File: config.mk
export PLATFORM = ihp-sg13g2
export DESIGN_NAME = cmp_cast_arbiter
export DESIGN_NICKNAME = d
export VERILOG_FILES = /design/src/rtl/cmp_cast_arbiter.sv
export SDC_FILE = /design/constraint.sdc
export NUM_CORES = 1
export LEC_CHECK = 0
export BUFFER_PORTS_ARGS = -buffer_cell sg13g2_buf_4
export CAP_MARGIN = 20
export CORE_ASPECT_RATIO = 0.75
export CORE_MARGIN = 20
export CORE_UTILIZATION = 45
export DETAILED_ROUTE_END_ITERATION = 10
export GPL_TIMING_DRIVEN = 0
export PLACE_DENSITY = 0.69
export SKIP_CTS_REPAIR_TIMING = 1
export SLEW_MARGIN = 5
export SYNTH_ARGS = -nofsm -noshare
export SYNTH_HDL_FRONTEND = slang
export SYNTH_SLANG_ARGS = --single-unit
File: constraint.sdc
create_clock -name clk -period 8.2 [get_ports clk]
set_clock_uncertainty 0.05 [all_clocks]
set_input_delay 2.46 -clock clk [delete_from_list [all_inputs] [get_ports clk]]
set_output_delay 2.46 -clock clk [all_outputs]
set_load 0.005 [all_outputs]
File: src/rtl/cmp_cast_arbiter.sv
// Shared compare / boolean-cast unit: round-robin arbitration between N requesters,
// a cast stage (mask, zero- or sign-extend to W bits) and a registered compare stage.
module cmp_cast_arbiter #(
    parameter int N   = 3,
    parameter int W   = 32,
    parameter int IDW = (N > 1) ? $clog2(N) : 1,
    parameter int WW  = $clog2(W + 1)
) (
    input  logic              clk,
    input  logic              rst,
    input  logic [N-1:0]      req_valid,
    output logic [N-1:0]      req_ready,
    input  logic [N*3-1:0]    req_op,
    input  logic [N-1:0]      req_signed,
    input  logic [N*W-1:0]    req_a,
    input  logic [N*WW-1:0]   req_wa,
    input  logic [N*W-1:0]    req_b,
    input  logic [N*WW-1:0]   req_wb,
    output logic              rsp_valid,
    input  logic              rsp_ready,
    output logic [IDW-1:0]    rsp_id,
    output logic              rsp_result,
    output logic              rsp_err
);

    typedef enum logic [2:0] {
        OP_EQ   = 3'd0,
        OP_NE   = 3'd1,
        OP_LT   = 3'd2,
        OP_LE   = 3'd3,
        OP_GT   = 3'd4,
        OP_GE   = 3'd5,
        OP_LNOT = 3'd6,
        OP_BOOL = 3'd7
    } op_e;

    // Keep the low w bits of x; every bit above is filled with bit w-1 (signed) or 0.
    function automatic logic [W-1:0] cast_ext(input logic [W-1:0] x,
                                              input logic [WW-1:0] w,
                                              input logic sgn);
        logic [W-1:0] r;
        logic         fill;
        int           wi;
        wi   = int'(w);
        fill = 1'b0;
        r    = '0;
        for (int i = 0; i < W; i++) begin
            if (sgn && (i == wi - 1)) fill = x[i];
        end
        for (int i = 0; i < W; i++) begin
            r[i] = (i < wi) ? x[i] : fill;
        end
        return r;
    endfunction

    function automatic logic width_ok(input logic [WW-1:0] w);
        return (w != '0) && (w <= WW'(W));
    endfunction

    logic [IDW-1:0] rr_ptr;

    logic           s1_valid;
    logic [IDW-1:0] s1_id;
    op_e            s1_op;
    logic           s1_signed;
    logic [W-1:0]   s1_a;
    logic [W-1:0]   s1_b;
    logic           s1_err;

    logic           stall;
    logic           s1_free;
    logic           handshake;

    logic [N-1:0]   grant;
    logic [IDW-1:0] gnt_id;
    logic           gnt_any;

    op_e            sel_op;
    logic           sel_signed;
    logic [W-1:0]   sel_a;
    logic [W-1:0]   sel_b;
    logic [WW-1:0]  sel_wa;
    logic [WW-1:0]  sel_wb;
    logic           sel_err;

    logic           cmp_res;
    logic           cmp_eq;
    logic           cmp_lt;
    logic           a_nz;

    assign stall     = rsp_valid & ~rsp_ready;
    assign s1_free   = ~s1_valid | ~stall;
    assign handshake = gnt_any & s1_free;
    assign req_ready = s1_free ? grant : '0;

    // Search starts one past the last granted requester.
    always_comb begin
        // NOTE: every combinational output gets a default first so no path can infer a latch.
        grant   = '0;
        gnt_id  = '0;
        gnt_any = 1'b0;
        for (int k = 1; k <= N; k++) begin
            int idx;
            idx = (int'(rr_ptr) + k) % N;
            if (!gnt_any && req_valid[idx]) begin
                gnt_any     = 1'b1;
                grant[idx]  = 1'b1;
                gnt_id      = IDW'(idx);
            end
        end
    end

    always_comb begin
        sel_op     = op_e'(req_op[int'(gnt_id)*3 +: 3]);
        sel_signed = req_signed[gnt_id];
        sel_a      = req_a[int'(gnt_id)*W +: W];
        sel_b      = req_b[int'(gnt_id)*W +: W];
        sel_wa     = req_wa[int'(gnt_id)*WW +: WW];
        sel_wb     = req_wb[int'(gnt_id)*WW +: WW];
        // B is not looked at by the unary opcodes, so its width cannot flag an error there.
        sel_err    = !width_ok(sel_wa) ||
                     (!(sel_op inside {OP_LNOT, OP_BOOL}) && !width_ok(sel_wb));
    end

    always_comb begin
        cmp_eq  = (s1_a == s1_b);
        cmp_lt  = s1_signed ? ($signed(s1_a) < $signed(s1_b)) : (s1_a < s1_b);
        a_nz    = |s1_a;
        cmp_res = 1'b0;
        case (s1_op)
            OP_EQ:   cmp_res = cmp_eq;
            OP_NE:   cmp_res = !cmp_eq;
            OP_LT:   cmp_res = cmp_lt;
            OP_LE:   cmp_res = cmp_lt | cmp_eq;
            OP_GT:   cmp_res = !(cmp_lt | cmp_eq);
            OP_GE:   cmp_res = !cmp_lt;
            OP_LNOT: cmp_res = !a_nz;
            OP_BOOL: cmp_res = a_nz;
            default: cmp_res = 1'b0;
        endcase
        if (s1_err) cmp_res = 1'b0;
    end

    always_ff @(posedge clk or posedge rst) begin
        if (rst) begin
            rr_ptr     <= IDW'(N - 1);
            s1_valid   <= 1'b0;
            s1_id      <= '0;
            s1_op      <= OP_EQ;
            s1_signed  <= 1'b0;
            s1_a       <= '0;
            s1_b       <= '0;
            s1_err     <= 1'b0;
            rsp_valid  <= 1'b0;
            rsp_id     <= '0;
            rsp_result <= 1'b0;
            rsp_err    <= 1'b0;
        end else begin
            // NOTE: non-blocking updates let stage 1 and the output stage both read pre-edge values.
            if (handshake) begin
                s1_valid  <= 1'b1;
                s1_id     <= gnt_id;
                s1_op     <= sel_op;
                s1_signed <= sel_signed;
                s1_a      <= cast_ext(sel_a, sel_wa, sel_signed);
                s1_b      <= cast_ext(sel_b, sel_wb, sel_signed);
                s1_err    <= sel_err;
                rr_ptr    <= gnt_id;
            end else if (!stall) begin
                s1_valid  <= 1'b0;
            end

            if (!stall) begin
                rsp_valid <= s1_valid;
                if (s1_valid) begin
                    rsp_id     <= s1_id;
                    rsp_result <= cmp_res;
                    rsp_err    <= s1_err;
                end
            end
        end
    end

endmodule
**Word-level counts from Yosys, hierarchy flattened**

Index checks and enable logic that the tools add are counted.

- Register bits: 79
- Input bits: 246
- Output and inout bits: 8
- Word-level logic and storage cells: 434

- Add/sub/neg operators: 5
- Multiply operators: 2
- Divide/modulo/power cells: 3
- Order comparisons: 75
- Equal/unequal tests: 73
- Shift-type cells: 5
- Mux-type cells: 160
- Bitwise logic cells: 9
- Reduce and logical (&&, ||, !) cells: 90

Operator list:

| operator | number |
|---|---|
| equality test 6 x 7 -> 1 bit, first input constant | 32 |
| less-than comparator 5 x 6 -> 1 bit, first input constant | 32 |
| variable part select 96 x 8 -> 32 bit | 2 |
| two-way mux 1 bit | 145 |
| equality test 5 x 7 -> 1 bit, first input constant | 16 |
| greater-or-equal comparator 32 x 1 -> 1 bit, second input constant | 3 |
| less-than comparator 32 x 4 -> 1 bit, second input constant | 3 |
| less-than comparator 4 x 6 -> 1 bit, first input constant | 16 |
| remainder unit 32 x 3 -> 32 bit, second input constant | 3 |
| logical AND 1 bit | 72 |
| logical NOT 32 bit | 2 |
| less-than comparator 32 bit | 2 |
| equality test 4 x 7 -> 1 bit, first input constant | 8 |
| less-than comparator 3 x 6 -> 1 bit, first input constant | 8 |
| equality test 32 bit | 1 |
| OR reduction 32 bit | 1 |
| variable part select 18 x 32 -> 6 bit | 1 |
| equality test 3 x 7 -> 1 bit, first input constant | 4 |
| less-than comparator 1 x 6 -> 1 bit, first input constant | 4 |
| less-than comparator 2 x 6 -> 1 bit, first input constant | 4 |
| equality test 3 bit, second input constant | 6 |
| variable part select 18 x 6 -> 6 bit | 1 |
| equality test 2 x 7 -> 1 bit, first input constant | 2 |
| subtractor 6 x 1 -> 7 bit, second input constant | 2 |
| 24 further kinds | 52 |

**Longest topological paths before layout**

Gate-level depths: netlist (run 1).

- Word-level depth: 50
- Gate-level depth with buffers: 17
- Gate-level depth less buffers: 10

**Least setup slack after synthesis (run 1)**

OpenSTA, ideal clock, no wires.

- Path kind: input to output
- Start point: input port req_valid[1]
- End point: output port req_ready[2]
- Data arrival time: 3.500 ns
- Required time: 5.690 ns
- Path slack: 2.190 ns
- Stages on the path: 9
- Buffers on the path: 5
- Cells stage by stage: buf_4 > nor2b_2 > buf_4 > buf_2 > nor2_1 > nand2_1 > buf_1 > buf_1 > nor2_1

- Cells in the longest elaborated chain, start to end: 11
- Elaborated cells between the ends (all ways): 21
- Those cells by class: mux: 15; bitwise: 2; reduce/logical: 4

Ends and longest elaborated chain:

| item | line | RTL |
|---|---|---|
| start, declared | 11 | `input logic [N-1:0] req_valid,` |
| binary-select mux 1 bit (select 2 bit) | 105 | `if (!gnt_any && req_valid[idx]) begin` |
| two-way mux 1 bit (not written as such) (2 in series) | 105 |  |
| two-way mux 1 bit | 105 |  |
| logical NOT 1 bit | 105 |  |
| logical AND 1 bit | 105 |  |
| two-way mux 1 bit | 105 |  |
| logical NOT 1 bit | 105 |  |
| logical AND 1 bit | 105 |  |
| two-way mux 3 bit (*) | 105 |  |
| two-way mux 3 bit (*) | 94 | `assign req_ready = s1_free ? grant : '0;` |
| end, declared | 12 | `output logic [N-1:0] req_ready,` |

Mark *: on every way between the ends. The rest lies on a longest branch, timed or not. The select of a mux whose other input is x is not followed.

**Worst setup path after layout (run 1)**

Ends and elaborated chain as after synthesis.

==> results.sh, run 1 <==
export IMPL_synth_top_area_share_pct=25.28
export IMPL_p_leak_uw=0.9121
export IMPL_finalHoldViolations=0
export IMPL_die_x_um=251.7
export IMPL_dpl_cell_count=1635
export IMPL_violations="max-fanout violations"
export IMPL_fin_util_pct=61.40
export IMPL_start_kind="input pin"
export IMPL_yosysSeqAreaShare_pct=25.28
export IMPL_totalWireLength_mm=59.71
export IMPL_finalWeightedCongestion=0.6168
export IMPL_io_buffers=253
export IMPL_initial_core_util_pct=46.19
export IMPL_nWellTaps=0
export IMPL_syn_nets=1553
export IMPL_path_max_fanout=8
export IMPL_drv_cap=0
export IMPL_yosys_register_bits=78
export IMPL_drc=0
export IMPL_ys_warn_count=1
export IMPL_num_vias=11070
export IMPL_antenna_found_initial=0
export IMPL_fin_crit_ns=7.227
export IMPL_cts_sinks=78
export IMPL_place_area_sq_mm=0.01934
export IMPL_fmax_ghz=0.1384
export IMPL_path_clk_slew_ns=0.03
export IMPL_peakVddDrop_mv=3.264
export IMPL_setup_viol=0
export IMPL_final_cell_count_no_fill=1654
export IMPL_tightest_slew_ns=0.6394
export IMPL_top_level_ports=254
export IMPL_max_slew_margin_pct=74.50
export IMPL_numCtsBuffers=17
export IMPL_antenna_cells=0
export IMPL_power_density_mw_per_mm2=96.74
export IMPL_syn_inst=1307
export IMPL_rsz0062_at_grt="false"
export IMPL_post_route_period_util_pct=88.14
export IMPL_metal4WireLength_mm=3.904
export IMPL_drv_fanout=1
export IMPL_drt_iter0_drc=1069
export IMPL_drtPass1Iterations=5
export IMPL_wire_per_inst_um=36.10
export IMPL_synthTopCellsByArea="dfrbpq_1, nor2_1, a22oi_1"
export IMPL_fin_tns_setup_ns=0
export IMPL_status="finished, violations left"
export IMPL_crit_slowest_cell="buf_1"
export IMPL_path_cells="buf_4 -> buf_4 -> nor2b_2 -> buf_4 -> buf_1 -> buf_2 -> buf_1 -> nor2_1 -> nand2_1 -> buf_1 -> buf_1 -> buf_1 -> buf_1 -> nor2_1 -> buf_4"
export IMPL_synth_top_area_cell="dfrbpq_1"
export IMPL_core_area_sq_mm=0.03273
export IMPL_viasPerCell=6.693
export IMPL_track_usage_pct=15.72
export IMPL_wl_metal3_mm=29.46
export IMPL_slowest_delay_ns=0.23
export IMPL_root_buffer="buf_8"
export IMPL_cts_tree="done"
export IMPL_drv_slew=0
export IMPL_grt_ovfl_total=0
export IMPL_path_common_cell="buf_1"
export IMPL_grt_pass1_wl_mm=85.60
export IMPL_ys_types=36
export IMPL_chipHeight_um=198.7
export IMPL_dieArea_sq_mm=0.05001
export IMPL_arrival_ns=4.72
export IMPL_rows=41
export IMPL_syn_to_final_growth_pct=32.92
export IMPL_ant_nets=0
export IMPL_drive_gt1_share_pct=19.47
export IMPL_syn_area_sq_mm=0.01512
export IMPL_hold_class="register to register"
export IMPL_htreeDepth=4
export IMPL_stdcell_area_sq_mm=0.02010
export IMPL_place_detailed_hpwl_mm=51.56
export IMPL_fillCellCount=1892
export IMPL_final_nets=1900
export IMPL_wl_metal2_mm=26.19
export IMPL_syn_avg_cell_area_sq_um=11.57
export IMPL_clk_latency_ns=0.30
export IMPL_end_kind="primary output"
export IMPL_worstPathRequired_ns=5.69
export IMPL_grt_pass1_vias=11050
export IMPL_grt_max_degree=17
export IMPL_total_power_uw=1944
export IMPL_setup_worst_path_class="input pin to primary output"
export IMPL_clock_path_buffers=2
-- synth_stat cells --
cell type	count
nor2_1	155
inv_1	153
o21ai_1	100
nand2_1	96
a22oi_1	92
dfrbpq_1	78
a21oi_1	68
a221oi_1	63
nor3_1	61
buf_1	59
and2_1	47
nand2b_1	45
nor2b_1	40
nor4_1	28
nand4_1	27
buf_2	25
nand3_1	25
or2_1	24
a21o_1	21
and4_1	16
mux2_1	15
and3_1	14
buf_4	14
xor2_1	11
xnor2_1	7
nand3b_1	5
or4_1	4
nor4_2	3
a21oi_2	2
nor2_2	2
nor3_2	2
buf_8	1
nand2_2	1
nor2b_2	1
or2_2	1
or3_1	1
-- worst max-delay path, delay by kind of cell --
family	cells	cell delay [ns]
and+or+nand+nor	4	0.53
buffers and inverters	11	1.73
-- layer usage --
metal / up-vias / global-route usage (%) / part of all wire [%]
Metal5: - / 0 / 0.27
Metal1: 5315 / - / -
Metal3: 597 / 28.24 / 49
Metal4: 32 / 0.8295 / 6.5
Metal2: 5127 / 34.38 / 44
-- state kept, by name, indices dropped and copies added, names as in the netlist --
register / flops
s1_err: 1
rsp_id: 2
rsp_valid: 1
s1_b: 32
s1_id: 1
rsp_err: 1
rsp_result: 1
s1_a: 32
rr_ptr: 2
s1_signed: 1
s1_op: 3
s1_valid: 1
-- where the power goes --
part,internal [uW],total (uW),switching [uW]
combinational,322,794,471
sequential,642,723,81.0
clock,293,427,134
-- kinds of logic after synthesis --
| group | Yosys count | synth area share [%] |
|---|---|---|
| buffers and inverters | 252 | 11.34 |
| DFF | 78 | 25.28 |
| AOI/OAI and AO/OA | 346 | 24.69 |
| muxes | 15 | 1.800 |
| and+or+nand+nor | 598 | 35.16 |
| xor gates and xnor gates | 18 | 1.728 |
-- area by class of cell --
| cell class | count | area (sq um) | share of cell area (%) |
|---|---|---|---|
| Sequential cell | 78 | 3821 | 19.01 |
| Inverter | 153 | 832.8 | 4.144 |
| Multi-Input combinational cell | 977 | 9584 | 47.69 |
| Clock inverter | 2 | 10.89 | 0.05417 |
| Timing Repair Buffer | 328 | 4217 | 20.98 |
| Buffer | 99 | 881.8 | 4.388 |
| Clock buffer | 17 | 749.3 | 3.729 |
-- through the flow --
stage          hold WS [ns]  setup WS, ns
2_1_floorplan        0.2206         2.190
3_3_place_gp         0.2427         1.509
3_5_place_dp         0.2561        0.9952
4_1_cts              0.2644        0.9911
5_1_grt              0.2730        0.7906
6_report             0.2624        0.9727
-- cell usage in the layout, fill, tap and decap left out, types with 2 or more instances in the layout --
master and instances:
buf_4 267, a221oi_1 63, nand3b_1 5, nor2_1 155, nor4_2 3, and2_1 47, buf_8 2, nor3_2 2
buf_1 134, xnor2_1 7, nand2_1 96, a22oi_1 92, xor2_1 11, buf_2 25, nor3_1 61, nor2b_1 40
mux2_1 15, a21o_1 21, or4_1 4, nor4_1 28, buf_16 16, dfrbpq_1 78, and4_1 16, or2_1 24
nand4_1 27, and3_1 14, nand2b_1 45, inv_1 155, a21oi_1 68, nor2_2 2, a21oi_2 2, o21ai_1 100
nand3_1 25
-- path summary, 6_finish.rpt --
check                               end  slack [ns]  cells past startpoint         start
max                        req_ready[2]        0.97                     15  req_valid[1]
min                            s1_id[1]        0.26                      1      s1_id[1]
max reg2reg                    s1_b[31]        4.22                     21     rr_ptr[1]
min reg2reg                    s1_id[1]        0.26                      1      s1_id[1]
max in group asynchronous       s1_a[9]        4.75                      6           rst
min in group asynchronous      s1_op[2]        2.78                      4           rst
Note: power is estimated with default switching activity, not from simulation.
==> inputs of run 2 (changes only) <==
CELL_PAD_IN_SITES_DETAIL_PLACEMENT = 0   (was unset)
CELL_PAD_IN_SITES_GLOBAL_PLACEMENT = 2   (was unset)
CORE_UTILIZATION = 35   (was 45)
PLACE_DENSITY = unset   (was 0.69)
PLACE_DENSITY_LB_ADDON = 0.1   (was unset)
==> run 2 against run 1 <==
Net effect: the flow still finishes with violations (max-fanout violations); setup slack worse by 0.66 ns; register-to-register slack worse by 0.10 ns; final area about the same; non-clock buffer count up 1; power up 0.26%; cell count about the same; first-iteration DRC count down 21%; routed wire length up 5.7%; global-route usage down 2.3 points; critical endpoint unchanged; largest cell class unchanged.
==> results.sh, run 2 (same netlist as run 1, synthesis figures left out) <==
export IMPL_place_detailed_hpwl_mm=55.65
export IMPL_tightest_slew_ns=0.4889
export IMPL_final_nets=1901
export IMPL_fin_crit_ns=7.889
export IMPL_dieArea_sq_mm=0.06160
export IMPL_fin_tns_setup_ns=0
export IMPL_final_cell_mix="buf_4, inv_1, nor2_1"
export IMPL_viasPerCell=6.508
export IMPL_path_clk_slew_ns=0.03
export IMPL_grt_max_degree=17
export IMPL_setup_viol=0
export IMPL_numCtsBuffers=17
export IMPL_ant_nets=0
export IMPL_grt_ovfl_total=0
export IMPL_final_common_cell="buf_4"
export IMPL_drv_cap=0
export IMPL_setup_slack_ns=0.3108
export IMPL_crit_slowest_cell="buf_1"
export IMPL_worstPathRequired_ns=5.69
export IMPL_htreeDepth=4
export IMPL_slowest_delay_ns=0.34
export IMPL_dp_slack_ns=0.3499
export IMPL_setup_worst_path_class="input pin to primary output"
export IMPL_reg_top3="s1_a: 32 flops, s1_b: 32 flops, s1_op: 3 flops"
export IMPL_rows=46
export IMPL_cts_sinks=78
export IMPL_num_vias=10770
export IMPL_drv_slew=0
export IMPL_status="finished, violations left"
export IMPL_clock_path_buffers=2
export IMPL_path_common_cell="buf_1"
export IMPL_grt_pass1_vias=11310
export IMPL_die_x_um=280.0
export IMPL_finalWeightedCongestion=0.5938
export IMPL_peakVddDrop_mv=2.619
export IMPL_power_density_mw_per_mm2=96.95
export IMPL_drive_gt1_share_pct=19.46
export IMPL_drt_iter0_drc=847
export IMPL_nWellTaps=0
export IMPL_finalHoldViolations=0
export IMPL_rsz0062_at_grt="false"
export IMPL_track_usage_pct=13.45
export IMPL_violations="max-fanout violations"
export IMPL_antenna_cells=0
export IMPL_post_route_period_util_pct=96.21
export IMPL_cts_tree="done"
export IMPL_top_level_ports=254
export IMPL_root_buffer="buf_8"
export IMPL_wire_per_inst_um=38.12
export IMPL_core_area_sq_mm=0.04165
export IMPL_end_kind="primary output"
export IMPL_antenna_found_initial=0
export IMPL_arrival_ns=5.38
export IMPL_start_kind="input pin"
export IMPL_clk_latency_ns=0.30
export IMPL_grt_pass1_wl_mm=90.04
export IMPL_totalWireLength_mm=63.09
export IMPL_p_leak_uw=1.458
export IMPL_drc=0
export IMPL_io_buffers=253
export IMPL_fmax_ghz=0.1268
export IMPL_fin_util_pct=48.27
export IMPL_syn_to_final_growth_pct=32.97
export IMPL_hold_class="register to register"
export IMPL_max_slew_margin_pct=80.50
export IMPL_drv_fanout=1
export IMPL_path_max_fanout=8
export IMPL_path_cells="buf_4 -> buf_4 -> buf_1 -> nor2b_2 -> buf_4 -> buf_1 -> buf_2 -> buf_1 -> nor2_1 -> nand2_1 -> buf_1 -> buf_1 -> buf_1 -> buf_1 -> nor2_1 -> buf_4"
export IMPL_drtPass1Iterations=5
export IMPL_chipHeight_um=220.0
export IMPL_initial_core_util_pct=36.30
## run 2: cell types whose count changed in the layout (fill, tap and decap cells not counted), sizes merged
| cell | previous run | this run |
|---|---|---|
| buf | 444 | 445 |
## run 2: final cells by class
| class | instances | area (sq um) |
|---|---|---|
| Clock buffer | 17 | 749.3 |
| Sequential cell | 78 | 3821 |
| Timing Repair Buffer | 329 | 4224 |
| Buffer | 99 | 881.8 |
| Fill cell | 2628 | 21540 |
| Inverter | 153 | 832.8 |
| Multi-Input combinational cell | 977 | 9584 |
| Clock inverter | 2 | 10.89 |
## run 2: per-layer routing
layer / vias up / global-route usage [%] / wire, um
Metal1: 5310 / - / -
Metal5: - / 0.02250 / 264
Metal4: 25 / 0.5719 / 3270
Metal3: 395 / 25.74 / 32820
Metal2: 5040 / 27.58 / 26730
## run 2: path summary, 6_finish.rpt
| kind | startpoint | endpoint | slack [ns] | depth (start not counted) |
|---|---|---|---|---|
| hold reg to reg | s1_valid | rsp_valid | 0.25 | 1 |
| max in group asynchronous | rst | s1_b[11] | 4.74 | 6 |
| min in group asynchronous | rst | s1_a[10] | 2.61 | 3 |
| hold / removal | s1_valid | rsp_valid | 0.25 | 1 |
| setup reg to reg | rr_ptr[1] | s1_b[31] | 4.12 | 21 |
| setup / recovery | req_valid[1] | req_ready[2] | 0.31 | 16 |
## run 2: report_power, final
part           internal, uW  switching [uW]
sequential              642            72.9
clock                   293             131
combinational           323             486
## run 2: stage by stage
step	cell area (sq um)	std cells	total power (uW)	hold WS (ns)
after floorplan	15120	1307	1175	0.2206
after global placement	18790	1560	1476	0.2380
after detailed placement	19340	1636	1506	0.2495
after CTS	20100	1655	1934	0.2563
after global routing	20100	1655	2050	0.2782
final	20100	1655	1949	0.2534
## run 2: worst max-delay path: cells and delay by family
family	cells	cell delay [ns]
buffers and inverters	12	2.16
and+or+nand+nor	4	0.74
==> inputs of run 3 (changes only) <==
CORE_UTILIZATION = 29   (was 35)
clock period = 7.15 ns   (was 8.2 ns; I/O delays follow)
==> run 3 against run 2 <==
Net effect: the flow still finishes with violations (max-fanout violations); power rose by 16%; critical path depth unchanged; routed wire length increased by 7.7%; hold slack better by 0.0015 ns; global-route usage down 1.2 points; register-to-register slack worse by 1.3 ns; critical endpoint unchanged; sequential power rose by 15%; core utilization shrank 8.6 points.
==> results.sh, run 3 (same netlist as run 1, synthesis figures left out) <==
export IMPL_min_from="s1_b[19]"
export IMPL_drv_fanout=1
export IMPL_dpl_cell_count=1636
export IMPL_crit_start="req_valid[1]"
export IMPL_power_density_mw_per_mm2=112.5
export IMPL_drive_gt1_share_pct=19.52
export IMPL_peakVddDrop_mv=3.152
export IMPL_clock_path_buffers=2
export IMPL_arrival_ns=4.74
export IMPL_grt_pass1_wl_mm=96.18
export IMPL_p_comb_share_pct=41.5
export IMPL_tightest_slew_ns=0.5467
export IMPL_path_clk_slew_ns=0.03
export IMPL_die_x_um=303.7
export IMPL_antenna_found_initial=0
export IMPL_num_vias=10770
export IMPL_core_area_sq_mm=0.05071
export IMPL_drc=0
export IMPL_violations="max-fanout violations"
export IMPL_grt_ovfl_total=0
export IMPL_root_buffer="buf_8"
export IMPL_top_level_ports=254
export IMPL_ant_nets=0
export IMPL_p_int_uw=1443
export IMPL_fin_crit_ns=6.938
export IMPL_hold_class="register to register"
export IMPL_final_nets=1901
export IMPL_antenna_cells=0
export IMPL_hold_depth=2
export IMPL_clk_latency_ns=0.30
export IMPL_syn_to_final_growth_pct=32.98
export IMPL_drtPass1Iterations=5
export IMPL_viasPerCell=6.508
export IMPL_post_route_period_util_pct=97.04
export IMPL_netSwitchingPower_uw=817.1
export IMPL_place_area_sq_mm=0.01934
export IMPL_final_cell_count_no_fill=1655
export IMPL_final_common_cell="buf_4"
export IMPL_rows=51
export IMPL_nWellTaps=0
export IMPL_max_slew_margin_pct=78.20
export IMPL_drt_iter0_drc=693
export IMPL_status="finished, violations left"
export IMPL_clkPwrFrac_pct=22.1
export IMPL_numCtsBuffers=17
export IMPL_reg2regPathDepth=21
export IMPL_grt_max_degree=17
export IMPL_rrSetupSlack_ns=2.85
export IMPL_fillCellCount=3393
export IMPL_track_usage_pct=12.25
export IMPL_reg_top3="s1_a: 32 flops, s1_b: 32 flops, s1_op: 3 flops"
export IMPL_cts_sinks=78
export IMPL_wl_metal3_mm=33.75
export IMPL_final_cell_mix="buf_4, inv_1, nor2_1"
export IMPL_chipHeight_um=237.7
export IMPL_finalWeightedCongestion=0.5714
export IMPL_place_detailed_hpwl_mm=59.57
export IMPL_setup_viol=0
export IMPL_r2r_start="rr_ptr[1]"
export IMPL_start_kind="input pin"
export IMPL_wire_per_inst_um=41.05
export IMPL_grt_pass1_vias=11560
export IMPL_htreeDepth=4
export IMPL_setup_worst_path_class="input pin to primary output"
export IMPL_cts_tree="done"
export IMPL_pwr_share_seq_pct=36.4
export IMPL_io_buffers=253
export IMPL_p_leak_uw=2.012
export IMPL_finalHoldViolations=0
export IMPL_drv_slew=0
export IMPL_metal4WireLength_mm=2.124
export IMPL_wl_metal2_mm=31.82
export IMPL_worstPathRequired_ns=4.95
export IMPL_initial_core_util_pct=29.82
export IMPL_rsz0062_at_grt="false"
export IMPL_dieArea_sq_mm=0.07219
export IMPL_stdcell_area_sq_mm=0.02011
export IMPL_path_max_fanout=8
export IMPL_switching_share_pct=36.13
export IMPL_fin_tns_setup_ns=0
export IMPL_fmax_ghz=0.1441
export IMPL_drv_cap=0
export IMPL_totalWireLength_mm=67.94
export IMPL_end_kind="primary output"
[run 3: per-layer routing]
metal | share of wire (%) | GRT usage, % | vias to the layer above
Metal2 | 47 | 27.20 | 5154
Metal4 | 3.1 | 0.1529 | 12
Metal3 | 50 | 21.92 | 289
Metal5 | 0.38 | 0.1415 | -
Metal1 | - | - | 5315
[run 3: path summary, 6_finish.rpt]
kind / end
worst min register to register: s1_b[19]
worst max-delay path: req_ready[2]
worst min-delay path: s1_b[19]
max in group asynchronous: s1_a[10]
worst max register to register: s1_b[31]
min in group asynchronous: s1_b[3]
[run 3: cell type report]
type / count / area, sq um / share of cell area (%)
Multi-Input combinational cell: 977 / 9584 / 47.67
Timing Repair Buffer: 329 / 4226 / 21.02
Sequential cell: 78 / 3821 / 19.01
Buffer: 99 / 881.8 / 4.386
Inverter: 153 / 832.8 / 4.142
Clock buffer: 17 / 749.3 / 3.727
Clock inverter: 2 / 10.89 / 0.05415
[run 3: power groups by stage]
stage / combinational [uW] / sequential [uW] / clock, uW
floorplan: 555 / 792 / 0
global placement: 892 / 829 / 0
detailed placement: 924 / 826 / 0
CTS: 927 / 822 / 504
global route: 1030 / 836 / 521
finish: 938 / 823 / 501
[run 3: worst max-delay path, stage by stage]
cell	delay [ns]
buf_4	0.07
buf_4	0.08
buf_1	0.17
nor2b_2	0.22
buf_4	0.14
buf_1	0.19
buf_2	0.15
buf_1	0.19
nor2_1	0.08
nand2_1	0.24
buf_1	0.18
buf_1	0.26
buf_1	0.18
buf_2	0.21
nor2_1	0.12
buf_4	0.10
[run 3: per-stage QoR]
step / power [uW] / utilization (%) / hold slack (ns) / setup WS (ns)
2_1_floorplan: 1347 / - / 0.2206 / 1.770
3_3_place_gp: 1721 / 37.06 / 0.2382 / 0.7565
3_5_place_dp: 1750 / 38.15 / 0.2437 / 0.04140
4_1_cts: 2254 / 39.65 / 0.2518 / 0.03268
5_1_grt: 2389 / 39.65 / 0.2781 / 0.008090
6_report: 2262 / 39.65 / 0.2550 / 0.2117
